==> src/rtl/pipe_pkg.sv <==
// ---------------------------------------------------------------------------
// pipe_pkg
// Shared definitions for pipeline stage buffers.
//   NOP_INS        : bubble instruction presented downstream when a stage is empty
//   pipe_entry_t   : {ins, pc} pair at the default widths
//   MAX_PIPE_DEPTH : largest supported skid storage depth
//   CNT_BITS       : occupancy counter width able to hold 0..MAX_PIPE_DEPTH
// ---------------------------------------------------------------------------
package pipe_pkg;

    localparam int DEF_INS_W      = 32;
    localparam int DEF_PC_W       = 32;
    localparam int MAX_PIPE_DEPTH = 4;
    localparam int CNT_BITS       = $clog2(MAX_PIPE_DEPTH + 1);

    localparam logic [DEF_INS_W-1:0] NOP_INS = 32'h0;

    typedef struct packed {
        logic [DEF_INS_W-1:0] ins;
        logic [DEF_PC_W-1:0]  pc;
    } pipe_entry_t;

endpackage

==> src/rtl/pipe_skid_mem.sv <==
// ---------------------------------------------------------------------------
// pipe_skid_mem
// DEPTH-entry storage for a pipeline stage: one write port, one read port.
// Read is combinational so a freshly written entry is visible the cycle after
// the write edge. Entries are not reset; the owner only reads valid slots.
// Ports:
//   clk     in   rising-edge clock
//   wr_en   in   write entry at wr_ptr
//   wr_ptr  in   write slot
//   wr_ins  in   instruction to store
//   wr_pc   in   PC to store
//   rd_ptr  in   read slot
//   rd_ins  out  instruction at rd_ptr
//   rd_pc   out  PC at rd_ptr
// ---------------------------------------------------------------------------
module pipe_skid_mem #(
    parameter int INS_W = 32,
    parameter int PC_W  = 32,
    parameter int DEPTH = 2,
    parameter int PTR_W = 1
) (
    input  logic             clk,
    input  logic             wr_en,
    input  logic [PTR_W-1:0] wr_ptr,
    input  logic [INS_W-1:0] wr_ins,
    input  logic [PC_W-1:0]  wr_pc,
    input  logic [PTR_W-1:0] rd_ptr,
    output logic [INS_W-1:0] rd_ins,
    output logic [PC_W-1:0]  rd_pc
);

    logic [INS_W-1:0] ins_mem [DEPTH];
    logic [PC_W-1:0]  pc_mem  [DEPTH];

    always_ff @(posedge clk) begin
        if (wr_en) begin
            for (int i = 0; i < DEPTH; i++) begin
                if (wr_ptr == PTR_W'(i)) begin
                    ins_mem[i] <= wr_ins;
                    pc_mem[i]  <= wr_pc;
                end
            end
        end
    end

    // Explicit slot compare keeps out-of-range pointer codes (non power-of-2
    // depths) from indexing past the array.
    always_comb begin
        rd_ins = '0;
        rd_pc  = '0;
        for (int i = 0; i < DEPTH; i++) begin
            if (rd_ptr == PTR_W'(i)) begin
                rd_ins = ins_mem[i];
                rd_pc  = pc_mem[i];
            end
        end
    end

endmodule

==> src/rtl/pipe_stage_buf.sv <==
// ---------------------------------------------------------------------------
// pipe_stage_buf
// Pipeline stage register with valid/ready handshake, flush-to-bubble and
// DEPTH-entry skid storage (DEPTH=1 plain register, DEPTH>=2 skid buffer
// with registered in_ready). Each entry carries an instruction and its PC.
// Optional feature macro: PIPE_STATS_EN enables saturating stall/flush
// counters; without it stall_cnt/flush_cnt read 0.
// Ports:
//   clk        in   rising-edge clock
//   reset      in   asynchronous active-low reset
//   in_valid   in   upstream offers in_ins/in_pc
//   in_ready   out  stage accepts an entry this cycle
//   in_ins     in   incoming instruction
//   in_pc      in   incoming PC
//   flush      in   drop all held entries and the incoming one
//   out_valid  out  head entry valid
//   out_ready  in   downstream consumes head (0 = stall)
//   out_ins    out  head instruction, NOP when empty
//   out_pc     out  head PC, 0 when empty
//   stall_cnt  out  cycles with out_valid & ~out_ready
//   flush_cnt  out  flushes that discarded at least one valid entry
// ---------------------------------------------------------------------------
module pipe_stage_buf
    import pipe_pkg::*;
#(
    parameter int INS_W = DEF_INS_W,
    parameter int PC_W  = DEF_PC_W,
    parameter int DEPTH = 2,
    parameter int CNT_W = 16
) (
    input  logic             clk,
    input  logic             reset,
    input  logic             in_valid,
    output logic             in_ready,
    input  logic [INS_W-1:0] in_ins,
    input  logic [PC_W-1:0]  in_pc,
    input  logic             flush,
    output logic             out_valid,
    input  logic             out_ready,
    output logic [INS_W-1:0] out_ins,
    output logic [PC_W-1:0]  out_pc,
    output logic [CNT_W-1:0] stall_cnt,
    output logic [CNT_W-1:0] flush_cnt
);

    localparam int                  PTR_W    = (DEPTH > 1) ? $clog2(DEPTH) : 1;
    localparam logic [CNT_BITS-1:0] DEPTH_C  = CNT_BITS'(DEPTH);
    localparam logic [PTR_W-1:0]    LAST_PTR = PTR_W'(DEPTH - 1);

    logic [CNT_BITS-1:0] count_reg, count_next;
    logic [PTR_W-1:0]    wr_ptr_reg, wr_ptr_next;
    logic [PTR_W-1:0]    rd_ptr_reg, rd_ptr_next;
    logic                live_reg;
    logic                push, pop, full, empty;
    logic [INS_W-1:0]    rd_ins;
    logic [PC_W-1:0]     rd_pc;

    assign empty     = (count_reg == '0);
    assign full      = (count_reg == DEPTH_C);
    assign out_valid = ~empty;

    // live_reg holds in_ready low during reset and for the release cycle.
    generate
        if (DEPTH == 1) begin : g_ready_pass
            // Full register may still accept when the head leaves this cycle.
            assign in_ready = live_reg & (~full | out_ready);
        end else begin : g_ready_reg
            // Registers only: no combinational out_ready -> in_ready path.
            assign in_ready = live_reg & ~full;
        end
    endgenerate

    assign push = in_valid & in_ready;
    assign pop  = out_valid & out_ready;

    always_comb begin
        count_next  = count_reg;
        wr_ptr_next = wr_ptr_reg;
        rd_ptr_next = rd_ptr_reg;
        if (flush) begin
            count_next  = '0;
            wr_ptr_next = '0;
            rd_ptr_next = '0;
        end else begin
            if (push) wr_ptr_next = (wr_ptr_reg == LAST_PTR) ? '0 : wr_ptr_reg + 1'b1;
            if (pop)  rd_ptr_next = (rd_ptr_reg == LAST_PTR) ? '0 : rd_ptr_reg + 1'b1;
            case ({push, pop})
                2'b10:   count_next = count_reg + 1'b1;
                2'b01:   count_next = count_reg - 1'b1;
                default: count_next = count_reg;
            endcase
        end
    end

    always_ff @(posedge clk or negedge reset) begin
        if (!reset) begin
            count_reg  <= '0;
            wr_ptr_reg <= '0;
            rd_ptr_reg <= '0;
            live_reg   <= 1'b0;
        end else begin
            count_reg  <= count_next;
            wr_ptr_reg <= wr_ptr_next;
            rd_ptr_reg <= rd_ptr_next;
            live_reg   <= 1'b1;
        end
    end

    pipe_skid_mem #(
        .INS_W (INS_W),
        .PC_W  (PC_W),
        .DEPTH (DEPTH),
        .PTR_W (PTR_W)
    ) u_mem (
        .clk    (clk),
        .wr_en  (push & ~flush),
        .wr_ptr (wr_ptr_reg),
        .wr_ins (in_ins),
        .wr_pc  (in_pc),
        .rd_ptr (rd_ptr_reg),
        .rd_ins (rd_ins),
        .rd_pc  (rd_pc)
    );

    // Empty stage presents a bubble so downstream never sees stale data.
    assign out_ins = out_valid ? rd_ins : INS_W'(NOP_INS);
    assign out_pc  = out_valid ? rd_pc  : '0;

`ifdef PIPE_STATS_EN
    logic [CNT_W-1:0] stall_cnt_reg;
    logic [CNT_W-1:0] flush_cnt_reg;

    // Saturating; only reset clears them so history survives flushes.
    always_ff @(posedge clk or negedge reset) begin
        if (!reset) begin
            stall_cnt_reg <= '0;
            flush_cnt_reg <= '0;
        end else begin
            if (out_valid && !out_ready && !(&stall_cnt_reg))
                stall_cnt_reg <= stall_cnt_reg + 1'b1;
            if (flush && !empty && !(&flush_cnt_reg))
                flush_cnt_reg <= flush_cnt_reg + 1'b1;
        end
    end

    assign stall_cnt = stall_cnt_reg;
    assign flush_cnt = flush_cnt_reg;
`else
    assign stall_cnt = '0;
    assign flush_cnt = '0;
`endif

endmodule

==> config.mk <==
export PLATFORM = ihp-sg13g2
export DESIGN_NAME = pipe_stage_buf
export DESIGN_NICKNAME = d
export VERILOG_FILES = /design/src/rtl/pipe_pkg.sv /design/src/rtl/pipe_skid_mem.sv /design/src/rtl/pipe_stage_buf.sv
export SDC_FILE = /design/constraint.sdc
export NUM_CORES = 1
export LEC_CHECK = 0
export ABC_AREA = 1
export BUFFER_PORTS_ARGS = -buffer_cell sg13g2_buf_4
export CORE_ASPECT_RATIO = 1.5
export CORE_MARGIN = 20
export CORE_UTILIZATION = 56
export DETAILED_ROUTE_END_ITERATION = 10
export PLACE_DENSITY_LB_ADDON = 0.1
export SYNTH_ARGS = -nofsm -noshare
export SYNTH_HDL_FRONTEND = slang
export SYNTH_HIERARCHICAL = 1
export SYNTH_SLANG_ARGS = --single-unit
==> constraint.sdc <==
create_clock -name clk -period 1.8 [get_ports clk]
set_input_delay 0.18 -clock clk [delete_from_list [all_inputs] [get_ports clk]]
set_output_delay 0.18 -clock clk [all_outputs]
set_load 0.03 [all_outputs]
# After elaboration in Yosys (flattened, before gate mapping)
# Memory sizes are Yosys's and may differ from the RTL's.
# Index checks and enable logic that the tools add are counted.
[classes]
n_bitwise = 7
muxes = 24
eq_ne = 3
n_reduce_logical = 6
n_addsub = 4
[ops]
columns = ["operator", "count"]
rows = [
  ["32-bit two-way mux", 6],
  ["32-bit OR reduction", 2],
  ["1-bit two-way mux", 16],
  ["3-bit case mux with 2 select lines", 1],
  ["1-bit bitwise AND", 4],
  ["2-bit nonzero test", 2],
  ["3-bit by 1-bit adder with 3-bit output, second input constant", 1],
  ["3-bit by 2-bit equality test with 1-bit output, second input constant", 1],
  ["3-bit logical NOT", 1],
  ["3-bit two-way mux", 1],
  ["1-bit NOT", 3],
  ["3-bit nonzero test", 1],
  ["3-bit by 1-bit subtractor with 3-bit output, second input constant", 1],
  ["1-bit adder, second input constant", 2],
  ["2-bit by 1-bit equality test with 1-bit output, second input constant", 1],
  ["2-bit equality test, second input constant", 1],
]
[totals]
elab_cells = 50
out_inout_bits = 98
mem_count = 2
inputBits = 69
ram_bits = 128
regBits = 6
[memory_table]
columns = ["name", "words", "width", "read_ports", "rd_ports_with_merged_regs", "wr", "line_no", "text"]
rows = [
  ["u_mem.ins_mem", 2, 32, 2, 0, 1, "pipe_skid_mem.sv:32", "logic [INS_W-1:0] ins_mem [DEPTH];"],
  ["u_mem.pc_mem", 2, 32, 2, 0, 1, "pipe_skid_mem.sv:33", "logic [PC_W-1:0] pc_mem [DEPTH];"],
]

# Longest topological paths before layout
# Gate-level depths: netlist of run 1.
[logic_depth]
ltp_word = 9
mapped_depth = 10
depth_no_buf = 9

# Modules after synthesis
# Netlist of run 1, hierarchy kept.
[modules_own_cells]
columns = ["mod", "seq_area_each_um2", "cells_per_inst", "area_per_inst_um2", "instances"]
rows = [
  ["pipe_skid_mem", 6270.6, 765, 13121.7, 1],
  ["pipe_stage_buf", 293.9, 149, 1500.5, 1],
]

# Worst setup path after synthesis of run 1
# OpenSTA, ideal clock, no wires.
[synth_timing]
path_kind = "reg-to-reg"
from = "register count_reg[2]"
to = "memory u_mem.ins_mem[1][0] (netlist: u_mem/ins_mem[0][32])"
arrival_ns = 1.065
n_path_buf = 3
required_ns = 1.682
setup_time_ns = 0.118
synth_period_minus_slack_ns = 1.182
slack_ns = 0.618
stages_incl_launch_ff = 11
cell_sequence = "dfrbpq_1 -> nor2_2 -> nand2_2 -> nand3_1 -> nor2_1 -> buf_16 -> nand2_2 -> buf_16 -> buf_16 -> nand2_2 -> nand2_2"
[synth_via]
elab_chain_len = 9
word_cells_on_any_way = 12
classes_between = "1 x eq/ne; 6 x mux; 4 x bitwise; 1 x reduce/logical"
[synth_rtl]
columns = ["item", "line_no", "text"]
rows = [
  ["from (decl)", "pipe_stage_buf.sv:50", "logic [CNT_BITS-1:0] count_reg, count_next;"],
  ["from (signal assigned)", "pipe_stage_buf.sv:102", "count_reg <= count_next;"],
  ["3-bit by 2-bit equality test with 1-bit output *", "pipe_stage_buf.sv:59", "assign full = (count_reg == DEPTH_C);"],
  ["1-bit NOT *", "pipe_stage_buf.sv:69", "assign in_ready = live_reg & ~full;"],
  ["1-bit bitwise AND *", "pipe_stage_buf.sv:69", ""],
  ["1-bit bitwise AND *", "pipe_stage_buf.sv:73", "assign push = in_valid & in_ready;"],
  ["1-bit bitwise AND *", "pipe_stage_buf.sv:116", ".wr_en (push & ~flush),"],
  ["1-bit two-way mux", "pipe_skid_mem.sv:36", "if (wr_en) begin"],
  ["1-bit two-way mux (not written as such)", "pipe_skid_mem.sv:39", "ins_mem[i] <= wr_ins;"],
  ["32-bit OR reduction (no line)", "--", ""],
  ["1-bit two-way mux (no line)", "--", ""],
  ["to (decl)", "pipe_skid_mem.sv:32", ""],
]
# Mark *: on every way between the ends. The rest lies on a longest branch, timed or not.

# Worst setup path in the final report of run 1
[layout_timing]
from = "register rd_ptr_reg"
to = "output out_ins[23]"
[layout_via]
elab_chain_len = 2
[layout_rtl]
columns = ["item", "line_no", "text"]
rows = [
  ["from (decl)", "pipe_stage_buf.sv:52", "logic [PTR_W-1:0] rd_ptr_reg, rd_ptr_next;"],
  ["from (signal assigned)", "pipe_stage_buf.sv:104", "rd_ptr_reg <= rd_ptr_next;"],
  ["32-bit two-way mux", "pipe_skid_mem.sv:52", "if (rd_ptr == PTR_W'(i)) begin"],
  ["net rd_ins[23]", "pipe_stage_buf.sv:55", "logic [INS_W-1:0] rd_ins;"],
  ["32-bit two-way mux", "pipe_stage_buf.sv:126", "assign out_ins = out_valid ? rd_ins : INS_W'(NOP_INS);"],
  ["to (decl)", "pipe_stage_buf.sv:40", "output logic [INS_W-1:0] out_ins,"],
]
# The timed path passes the listed nets, and every way through them passes these cells.

==> results of run 1 <==
[cell families (layout without fill, tap and decap cells)]
group                     after synthesis  after routing  share of synthesized area [%]
AOI/OAI and AO/OA                      74             74                          4.591
xor gates and xnor gates                2              2                         0.1985
buffers and inverters                 168            429                          15.11
DFF                                   134            134                          44.89
other                                   3            161                         0.1489
and+or+nand+nor                       533            533                          35.05
[metal layers]
metal | routed length, um | share of wire [%] | vias up | global-route usage (%)
Metal5 | 0 | 0 | - | 0
Metal2 | 16510 | 58 | 2813 | 25.41
Metal1 | - | - | 3616 | -
Metal3 | 11530 | 40 | 80 | 13.81
Metal4 | 480 | 1.7 | 0 | 0.08623
[final timing paths]
kind | startpoint | endpoint | slack [ns] | cells past startpoint
worst max-delay path | rd_ptr_reg$_DFFE_PN0P_ | out_ins[23] | 0.17 | 8
worst min-delay path | in_pc[7] | u_mem/pc_mem[0][7]$_DFFE_PP_ | 0.02 | 3
worst max register to register | count_reg[2]$_DFFE_PN0P_ | u_mem/pc_mem[0][39]$_DFFE_PP_ | 0.28 | 9
worst min register to register | u_mem/pc_mem[0][13]$_DFFE_PP_ | u_mem/pc_mem[0][13]$_DFFE_PP_ | 0.28 | 2
max in group asynchronous | reset | count_reg[1]$_DFFE_PN0P_ | 1.39 | 2
min in group asynchronous | reset | live_reg$_DFF_PN0_ | 0.39 | 2
[metrics by stage]
| step | util (%) | setup WS [ns] | area, um2 | hold slack (ns) |
|---|---|---|---|---|
| 2_1_floorplan | - | 0.6175 | 15770 | 0.2653 |
| 3_3_place_gp | 66.01 | 0.4131 | 16740 | 0.2757 |
| 3_5_place_dp | 66.04 | 0.3056 | 16740 | 0.2788 |
| 4_1_cts | 75.91 | 0.01980 | 19250 | 0.0008929 |
| 5_1_grt | 76.25 | 0.03210 | 19330 | 0.003313 |
| 6_report | 76.25 | 0.1707 | 19330 | 0.02048 |
[what timing repair did]
item	in CTS	in global routing
pin swaps	0	0
resized for setup	1	3
hold endpoints to repair	114	7
hold buffers	59	5
endpoints found under the setup margin	4	18
cloned	0	0
[worst max-delay path: cells and delay by family, from the launching register on]
family	cells	cell delay, ns
AO/OA/AOI/OAI	1	0.05
buffers and inverters	5	0.57
flip-flops	1	0.23
AND/OR/NAND/NOR	2	0.21
[final cells by class]
type                            count  area [um2]
Timing Repair Buffer              302        3828
Sequential cell                   134        6566
Tie cell                          161        1168
Clock inverter                      6       32.66
Multi-Input combinational cell    609        5826
Inverter                           72       406.4
Fill cell                        1154        6022
Clock buffer                       49        1504
[power by group]
part / internal [W] / switching (W) / total (W)
clock network: 0.00264 / 0.00111 / 0.00375
logic: 0.00204 / 0.00246 / 0.00450
registers: 0.00566 / 0.000509 / 0.00617
total: 0.0103 / 0.00409 / 0.0144
[cells in the final DEF, fill, tap and decap left out, types with 4 or more instances in the layout]
cell type      instances
buf_1                 80
o21ai_1               69
nand3_1              129
nor2_1                 4
dlygate4sd3_1         64
inv_1                 76
nand2_1               85
a21oi_1                5
buf_4                136
dfrbpq_1             133
nand2_2              244
buf_2                 20
tielo                 32
tiehi                129
nor2b_1               65
buf_16                16
buf_8                 35
==> results.ini, run 1 <==
[die]
io_pins=167
row_count=51
die_w_um=171.9
core-area_mm2=0.02535
die_h_um=237.9
initial_core_util_pct=57.67
nWellTaps=0
dieArea_mm2=0.04090

[yosys]
ys_types=25
seq_area_frac_synth_pct=44.89
synth.area.top_cells=dfrbpq_1 (45%), nand2_2 (18%), nand3_1 (8.0%), buf_16 (5.0%), buf_8 (4.5%)
synthTopCellsByCount=nand2_2 (244), dfrbpq_1 (134), nand3_1 (129)
synth_ff_type=dfrbpq_1
postSynthAreaPerCell_um2=16.00
ys_ff_latch=134
synthesis.yosys.warnings=4
synth_area_mm2=0.01462
synth_top_area_cell=dfrbpq_1
yosysTopAreaCellShare_pct=44.89
netlist_instances=914
post-synth-top-count-cell=nand2_2

[timing]
setup_violations=0
period_needed_ns=1.629
post-route-period-util_pct=90.52
max_freq_mhz=613.8
finalMaxSlewViolations=0
hold_viol=0
fin_tns_setup_ns=0
drv_fanout=1
grt_setup_unrepaired=false
skew_ns=0.008825
worst_pin_slew_ns=0.3387
slew_headroom_pct=86.49

[finish]
fin_cells=1333
nNetsFinal=1398
syn2layout_area_growth_pct=32.21
drive_gt1_share_pct=34.21
antennaDiodeCount=0

[detailed_routing]
route.detailed.drc=0
post_drt_via_cell_ratio=4.883
num_vias=6509
wl_per_cell_um=21.40
final_antenna_net_count=0
routed_wl_mm=28.52
dr.pass1.iters=5
drt_iter0_markers=410

[critical_path]
cp-start-kind=flip-flop
crit_path_frequent_cell=buf_2
path_cells=buf_2 -> buf_2 -> buf_8 -> buf_2 -> nand2_1 -> o21ai_1 -> nor2b_1 -> buf_4
worstSetupEndpointType=output port
setup.worst_path.class=flip-flop to output port
critPathSlowestCell=dfrbpq_2
critical_path_peak_fanout=8
worst_path_largest_cell_delay_ns=0.23
worstPathRequired_ns=1.62
cp.arrival_ns=1.45

[place]
place_hpwl_mm=21.41
io_buffers=134
gp_congestion=0.5359
dp_cells=1214

[global_route]
grt_usage_pct=9.551
grt_max_degree=17
first_global_vias=6837
grt_pass1_wl_mm=44.89
grt-ovfl-total=0
antenna_found_initial=0

[clock_tree]
cts-root-buf=buf_8
ctsLongestPathBuffers=3
path_clk_slew_ns=0.03
ctsHtreeMaxLevel=5
clkSinkCount=134
cts_setup_buffers=0
cts_made_buffers=49
worstSkewPairLatency_ns=0.37
cts_tree=done

[power_and_ir_drop]
cellLeakagePower_nw=534.9
total_power_w=0.01443
pwr_density_cell_mw_per_mm2=746.2
irDropWorstVdd_mv=22.92

[outcome]
outcome=finished, violations left
violations=max-fanout violations

[hold_path]
hold_path_class=input port to flip-flop

[flow_run]
drv_cap=0

(Power assumes the default switching activity.)
==> inputs of run 2 (changes only) <==
==> constraint.sdc (replaced) <==
create_clock -name clk -period 1.8 [get_ports clk]
set_input_delay 0.36 -clock clk [delete_from_list [all_inputs] [get_ports clk]]
set_output_delay 0.36 -clock clk [all_outputs]
set_load 0.03 [all_outputs]
==> run 2 against run 1 <==
Compared with the run above:
- sequential share of layout area rose by 1.8 points
- critical endpoint is now out_pc[27]
- clock power fell by 1%
- the run still ends with max-fanout violations unresolved
- flip-flop and latch count did not move
- highest routed layer unchanged
- largest power group unchanged
- first-iteration DRC count fell by 25%
==> results.ini, run 2 (synthesized netlist as in run 1, its figures left out) <==
[outcome]
outcome=finished, violations left  ; unchanged
violations=max-fanout violations  ; unchanged

[detailed_routing]
drt_iter0_markers=306  ; was 410
wl_per_cell_um=21.31  ; was 21.40 um
final_antenna_net_count=0  ; unchanged
route.detailed.drc=0  ; unchanged
dr.pass1.iters=4  ; was 5
post_drt_via_cell_ratio=4.880  ; was 4.883
routed_wl_mm=27.06  ; was 28.52 mm
num_vias=6198  ; was 6509

[critical_path]
reg2reg_slack_ns=0.27  ; was 0.28 ns
cp.arrival_ns=1.31  ; was 1.45 ns
worstPathRequired_ns=1.44  ; was 1.62 ns
worstSetupEndpointType=output port  ; unchanged
cp-start-kind=flip-flop  ; unchanged
critical_path_peak_fanout=8  ; unchanged
setup.worst_path.class=flip-flop to output port  ; unchanged

[die]
io_pins=167  ; unchanged
die_h_um=237.9  ; unchanged
row_count=51  ; unchanged
initial_core_util_pct=57.67  ; unchanged
nWellTaps=0  ; unchanged
dieArea_mm2=0.04090  ; unchanged
core-area_mm2=0.02535  ; unchanged
die_w_um=171.9  ; unchanged

[timing]
hold_viol=0  ; unchanged
setup_violations=0  ; unchanged
grt_setup_unrepaired=false  ; unchanged
slew_headroom_pct=88.13  ; was 86.49%
period_needed_ns=1.674  ; was 1.629 ns
worst_pin_slew_ns=0.2976  ; was 0.3387 ns
drv_fanout=1  ; unchanged
fin_tns_setup_ns=0  ; unchanged
finalMaxSlewViolations=0  ; unchanged
holdWs_ns=0.1779  ; was 0.02048 ns
post-route-period-util_pct=93.01  ; was 90.52%
max_freq_mhz=597.3  ; was 613.8 MHz
skew_ns=0.006234  ; was 0.008825 ns

[global_route]
antenna_found_initial=0  ; unchanged
first_global_vias=6639  ; was 6837
grt_pass1_wl_mm=43.39  ; was 44.89 mm
grt_max_degree=17  ; unchanged
grt-ovfl-total=0  ; unchanged
grt_usage_pct=9.191  ; was 9.551%

[finish]
final_cell_area_mm2=0.01835  ; was 0.01933 mm2
nNetsFinal=1335  ; was 1398
fillers=1218  ; was 1154
drive_gt1_share_pct=36.85  ; was 34.21%
final_cell_mix=nand2_2 (244), buf_4 (139), dfrbpq_1 (133)  ; was nand2_2 (244), buf_4 (136), dfrbpq_1 (133)
regArea_mm2=0.006566  ; unchanged
final_common_cell=nand2_2  ; unchanged
multiInputGateArea_mm2=0.005833  ; was 0.005826 mm2
syn2layout_area_growth_pct=25.50  ; was 32.21%
antennaDiodeCount=0  ; unchanged

[clock_tree]
path_clk_slew_ns=0.02  ; was 0.03 ns
cts_tree=done  ; unchanged
worstSkewPairLatency_ns=0.36  ; was 0.37 ns
ctsLongestPathBuffers=3  ; unchanged
cts-root-buf=buf_8  ; unchanged
clkSinkCount=134  ; unchanged
cts_setup_buffers=0  ; unchanged
ctsHtreeMaxLevel=5  ; unchanged
cts_made_buffers=49  ; unchanged

[power_and_ir_drop]
cellLeakagePower_nw=578.5  ; was 534.9 nW
irDropWorstVdd_mv=10.18  ; was 22.92 mV
total_power_w=0.01431  ; was 0.01443 W
pwr_density_cell_mw_per_mm2=779.6  ; was 746.2 mW/mm2

[place]
io_buffers=134  ; unchanged
gp_congestion=0.5311  ; was 0.5359
dpl_cell_area_mm2=0.01676  ; was 0.01674 mm2
place_hpwl_mm=21.45  ; was 21.41 mm

[hold_path]
hold_path_class=input port to flip-flop  ; unchanged

[flow_run]
drv_cap=0  ; unchanged

run 2: routing by layer:
| layer | wire length (um) | share of wire (%) | track usage [%] | vias up |
|---|---|---|---|---|
| Metal3 | 11410 | 42 | 13.73 | 76 |
| Metal1 | - | - | - | 3492 |
| Metal5 | 0 | 0 | 0 | - |
| Metal4 | 566 | 2.1 | 0 | 0 |
| Metal2 | 15080 | 56 | 23.98 | 2630 |
run 2: cell type report:
type / instances / area share, %
clock inverter: 6 / 0.1780
clock buffer: 49 / 8.197
tie: 161 / 6.367
inverter: 72 / 2.215
timing repair buffer: 239 / 15.47
sequential: 134 / 35.78
multi-input combinational: 609 / 31.79
run 2: critical path, stage by stage (launching register included):
cell      delay (ns)
dfrbpq_2        0.23
buf_8           0.10
buf_2           0.12
buf_2           0.13
nand2_1         0.06
o21ai_1         0.06
nor2b_2         0.13
buf_4           0.12
run 2: metrics by stage:
stage	worst slack, ns	util [%]	cells
global placement	0.2919	66.07	1214
floorplan	0.5392	-	1072
CTS	0.001372	72.18	1270
detailed placement	0.1377	66.10	1215
finish	0.1259	72.38	1270
global route	0.004716	72.38	1270
run 2: where the power goes:
group,internal [W],switching [W]
Sequential,0.00566,0.000509
Clock,0.00264,0.00107
Combinational,0.00201,0.00242
Total,0.0103,0.00400
run 2: what timing repair did:
item,4_1_cts,5_1_grt
setup endpoints to repair,16,50
hold buffers,0,0
resized for setup,2,14
pin swaps,0,0
run 2: final timing paths:
kind                                                from                       endpoint  depth (start not counted)
min reg2reg                u_mem/pc_mem[0][55]$_DFFE_PP_  u_mem/pc_mem[0][55]$_DFFE_PP_                          2
min in group asynchronous                          reset             live_reg$_DFF_PN0_                          1
min                                            in_pc[31]  u_mem/pc_mem[0][31]$_DFFE_PP_                          3
max reg2reg                     count_reg[2]$_DFFE_PN0P_  u_mem/pc_mem[0][51]$_DFFE_PP_                         10
max                               rd_ptr_reg$_DFFE_PN0P_                     out_pc[27]                          7
max in group asynchronous                          reset         wr_ptr_reg$_DFFE_PN0P_                          1
==> inputs of run 3 (changes only) <==
==> constraint.sdc (replaced) <==
create_clock -name clk -period 1.69 [get_ports clk]
set_input_delay 0.338 -clock clk [delete_from_list [all_inputs] [get_ports clk]]
set_output_delay 0.338 -clock clk [all_outputs]
set_load 0.03 [all_outputs]
==> run 3 against run 2 <==
Compared with the run above:
- the run still ends with max-fanout violations unresolved
- combinational power grew 12%
- total power grew 8.5%
- via count grew 1.4%
- clock power grew 6.7%
- sequential share of layout area shrank 0.47 points
- global-route usage shrank 0.26 points
- hold slack lost 0.021 ns
- final cell count grew 0.71%
- die area is the same
- routed wire length shrank 0.38%
- critical endpoint is now out_ins[3]
- largest cell class unchanged
- highest routed layer unchanged
==> results.ini, run 3 (synthesized netlist as in run 1, its figures left out) <==
[timing]
max_freq_mhz=619.2
finalMaxSlewViolations=0  ; unchanged
fin_tns_setup_ns=0  ; unchanged
hold_viol=0  ; unchanged
worst_pin_slew_ns=0.2652  ; was 0.2976 ns
skew_ns=0.006410  ; was 0.006234 ns
slew_headroom_pct=89.42  ; was 88.13%
drv_fanout=1  ; unchanged
grt_setup_unrepaired=true  ; was false
setup_violations=0  ; unchanged
post-route-period-util_pct=95.56
period_needed_ns=1.615

[flow_run]
drv_cap=0  ; unchanged

[outcome]
outcome=finished, violations left  ; unchanged
violations=max-fanout violations  ; unchanged

[die]
die_h_um=237.9  ; unchanged
row_count=51  ; unchanged
core-area_mm2=0.02535  ; unchanged
initial_core_util_pct=57.67  ; unchanged
nWellTaps=0  ; unchanged
die_w_um=171.9  ; unchanged
dieArea_mm2=0.04090  ; unchanged
io_pins=167  ; unchanged

[hold_path]
hold_path_depth=3  ; unchanged
min_from=in_pc[31]  ; unchanged
holdPathEnd=u_mem/pc_mem[0][31]$_DFFE_PP_  ; unchanged
hold_path_class=input port to flip-flop  ; unchanged

[critical_path]
critPathSlowestCell=dfrbpq_2  ; unchanged
reg2reg_slack_ns=0.37  ; was 0.27 ns
worst_path_largest_cell_delay_ns=0.24  ; was 0.23 ns
rr_worst_depth=10  ; unchanged
worstSetupEndpointType=output port  ; unchanged
path_cells=buf_8 -> buf_4 -> buf_2 -> nand2_1 -> o21ai_1 -> nor2b_2 -> buf_4  ; was buf_8 -> buf_2 -> buf_2 -> nand2_1 -> o21ai_1 -> nor2b_2 -> buf_4
reg2reg_to=u_mem/pc_mem[0][14]$_DFFE_PP_  ; was u_mem/pc_mem[0][51]$_DFFE_PP_
critical_path_peak_fanout=7  ; was 8
r2r-start=count_reg[2]$_DFFE_PN0P_  ; unchanged
cp-start-kind=flip-flop  ; unchanged
worstPathRequired_ns=1.35  ; was 1.44 ns
crit_path_frequent_cell=buf_4  ; was buf_2
cp.arrival_ns=1.28  ; was 1.31 ns
setup.worst_path.class=flip-flop to output port  ; unchanged

[power_and_ir_drop]
pwr_density_cell_mw_per_mm2=834.9  ; was 779.6 mW/mm2
total_power_w=0.01553  ; was 0.01431 W
irDropWorstVdd_mv=55.26  ; was 10.18 mV
cellLeakagePower_nw=564.3  ; was 578.5 nW

[finish]
final_cell_area_mm2=0.01860  ; was 0.01835 mm2
fin_cells=1279  ; was 1270
final_common_cell=nand2_2  ; unchanged
fillers=1231  ; was 1218
antennaDiodeCount=0  ; unchanged
nNetsFinal=1344  ; was 1335
drive_gt1_share_pct=38.47  ; was 36.85%
final_cell_mix=nand2_2 (244), buf_4 (145), dfrbpq_1 (133)  ; was nand2_2 (244), buf_4 (139), dfrbpq_1 (133)
syn2layout_area_growth_pct=27.17  ; was 25.50%

[global_route]
first_global_vias=6534  ; was 6639
grt_pass1_wl_mm=42.01  ; was 43.39 mm
grt-ovfl-total=0  ; unchanged
grt_usage_pct=8.928  ; was 9.191%
grt_max_degree=17  ; unchanged
antenna_found_initial=0  ; unchanged

[detailed_routing]
wl_per_cell_um=21.08  ; was 21.31 um
num_vias=6283  ; was 6198
route.metal3.wl_mm=11.50  ; was 11.41 mm
post_drt_via_cell_ratio=4.912  ; was 4.880
route.detailed.drc=0  ; unchanged
dr_wl_metal4_um=455  ; was 566 um
dr.pass1.iters=4  ; unchanged
final_antenna_net_count=0  ; unchanged
routed_wl_mm=26.96  ; was 27.06 mm
wl_metal2_mm=15.01  ; was 15.08 mm
drt_iter0_markers=291  ; was 306

[clock_tree]
cts_tree=done  ; unchanged
ctsLongestPathBuffers=3  ; unchanged
cts_made_buffers=49  ; unchanged
ctsHtreeMaxLevel=5  ; unchanged
cts-root-buf=buf_8  ; unchanged
cts_hold_buffers=0  ; unchanged
path_clk_slew_ns=0.02  ; about the same
clkSinkCount=134  ; unchanged
worstSkewPairLatency_ns=0.36  ; about the same

[place]
gp_congestion=0.5377  ; was 0.5311
place_hpwl_mm=21.26  ; was 21.45 mm
io_buffers=134  ; unchanged
dpl_cell_area_mm2=0.01691  ; was 0.01676 mm2
dp_cells=1219  ; was 1215

[run 3: power by group]
group	internal [W]	total [W]	switching [W]
registers	0.00603	0.00658	0.000550
logic	0.00235	0.00498	0.00263
clock network	0.00281	0.00396	0.00115
[run 3: metrics by stage]
| stage | hold WS [ns] | utilization [%] | setup slack, ns |
|---|---|---|---|
| after floorplan | 0.2653 | - | 0.4512 |
| after global placement | 0.2751 | 66.68 | 0.2736 |
| after detailed placement | 0.2785 | 66.68 | 0.2246 |
| after CTS | 0.1360 | 72.84 | 0.007230 |
| after global routing | 0.1342 | 73.34 | -0.02773 |
| final | 0.1569 | 73.34 | 0.07496 |
[run 3: layer usage]
| layer | vias up | part of all wire, % | track usage, % |
|---|---|---|---|
| Metal5 | - | 0 | 0 |
| Metal3 | 96 | 43 | 13.71 |
| Metal1 | 3510 | - | - |
| Metal4 | 0 | 1.7 | 0.02156 |
| Metal2 | 2677 | 56 | 22.82 |
[run 3: how the worst max path moves through the flow]
stage | start | endpoint | slack, ns
floorplan | in_valid | u_mem/ins_mem[0][32]$_DFFE_PP_ | 0.45
global placement | in_valid | u_mem/pc_mem[0][27]$_DFFE_PP_ | 0.27
detailed placement | in_valid | u_mem/pc_mem[0][14]$_DFFE_PP_ | 0.22
CTS | rd_ptr_reg$_DFFE_PN0P_ | out_pc[27] | 0.007
global route | rd_ptr_reg$_DFFE_PN0P_ | out_ins[3] | -0.03
finish | rd_ptr_reg$_DFFE_PN0P_ | out_ins[3] | 0.07
[run 3: final cells by class]
cell class                      instances  area [um2]  share of cell area, %
Clock buffer                           49        1504                  8.089
Inverter                               72       406.4                  2.186
Multi-Input combinational cell        609        5866                  31.54
Sequential cell                       134        6566                  35.31
Tie cell                              161        1168                  6.284
Timing Repair Buffer                  248        3052                  16.41
Clock inverter                          6       32.66                 0.1756
[run 3: timing repair]
action | CTS | global route
pin swaps | 1 | 1
gates resized for setup | 4 | 32
setup endpoints to repair | 53 | 40
setup buffers | 2 | 3
endpoints found under the hold margin | 0 | 0
[run 3: worst max-delay path, delay by kind of cell (launching register included)]
| kind | cells | cell delay [ns] |
|---|---|---|
| buf+inv | 4 | 0.42 |
| flops | 1 | 0.24 |
| simple gates | 2 | 0.19 |
| compound gates | 1 | 0.06 |
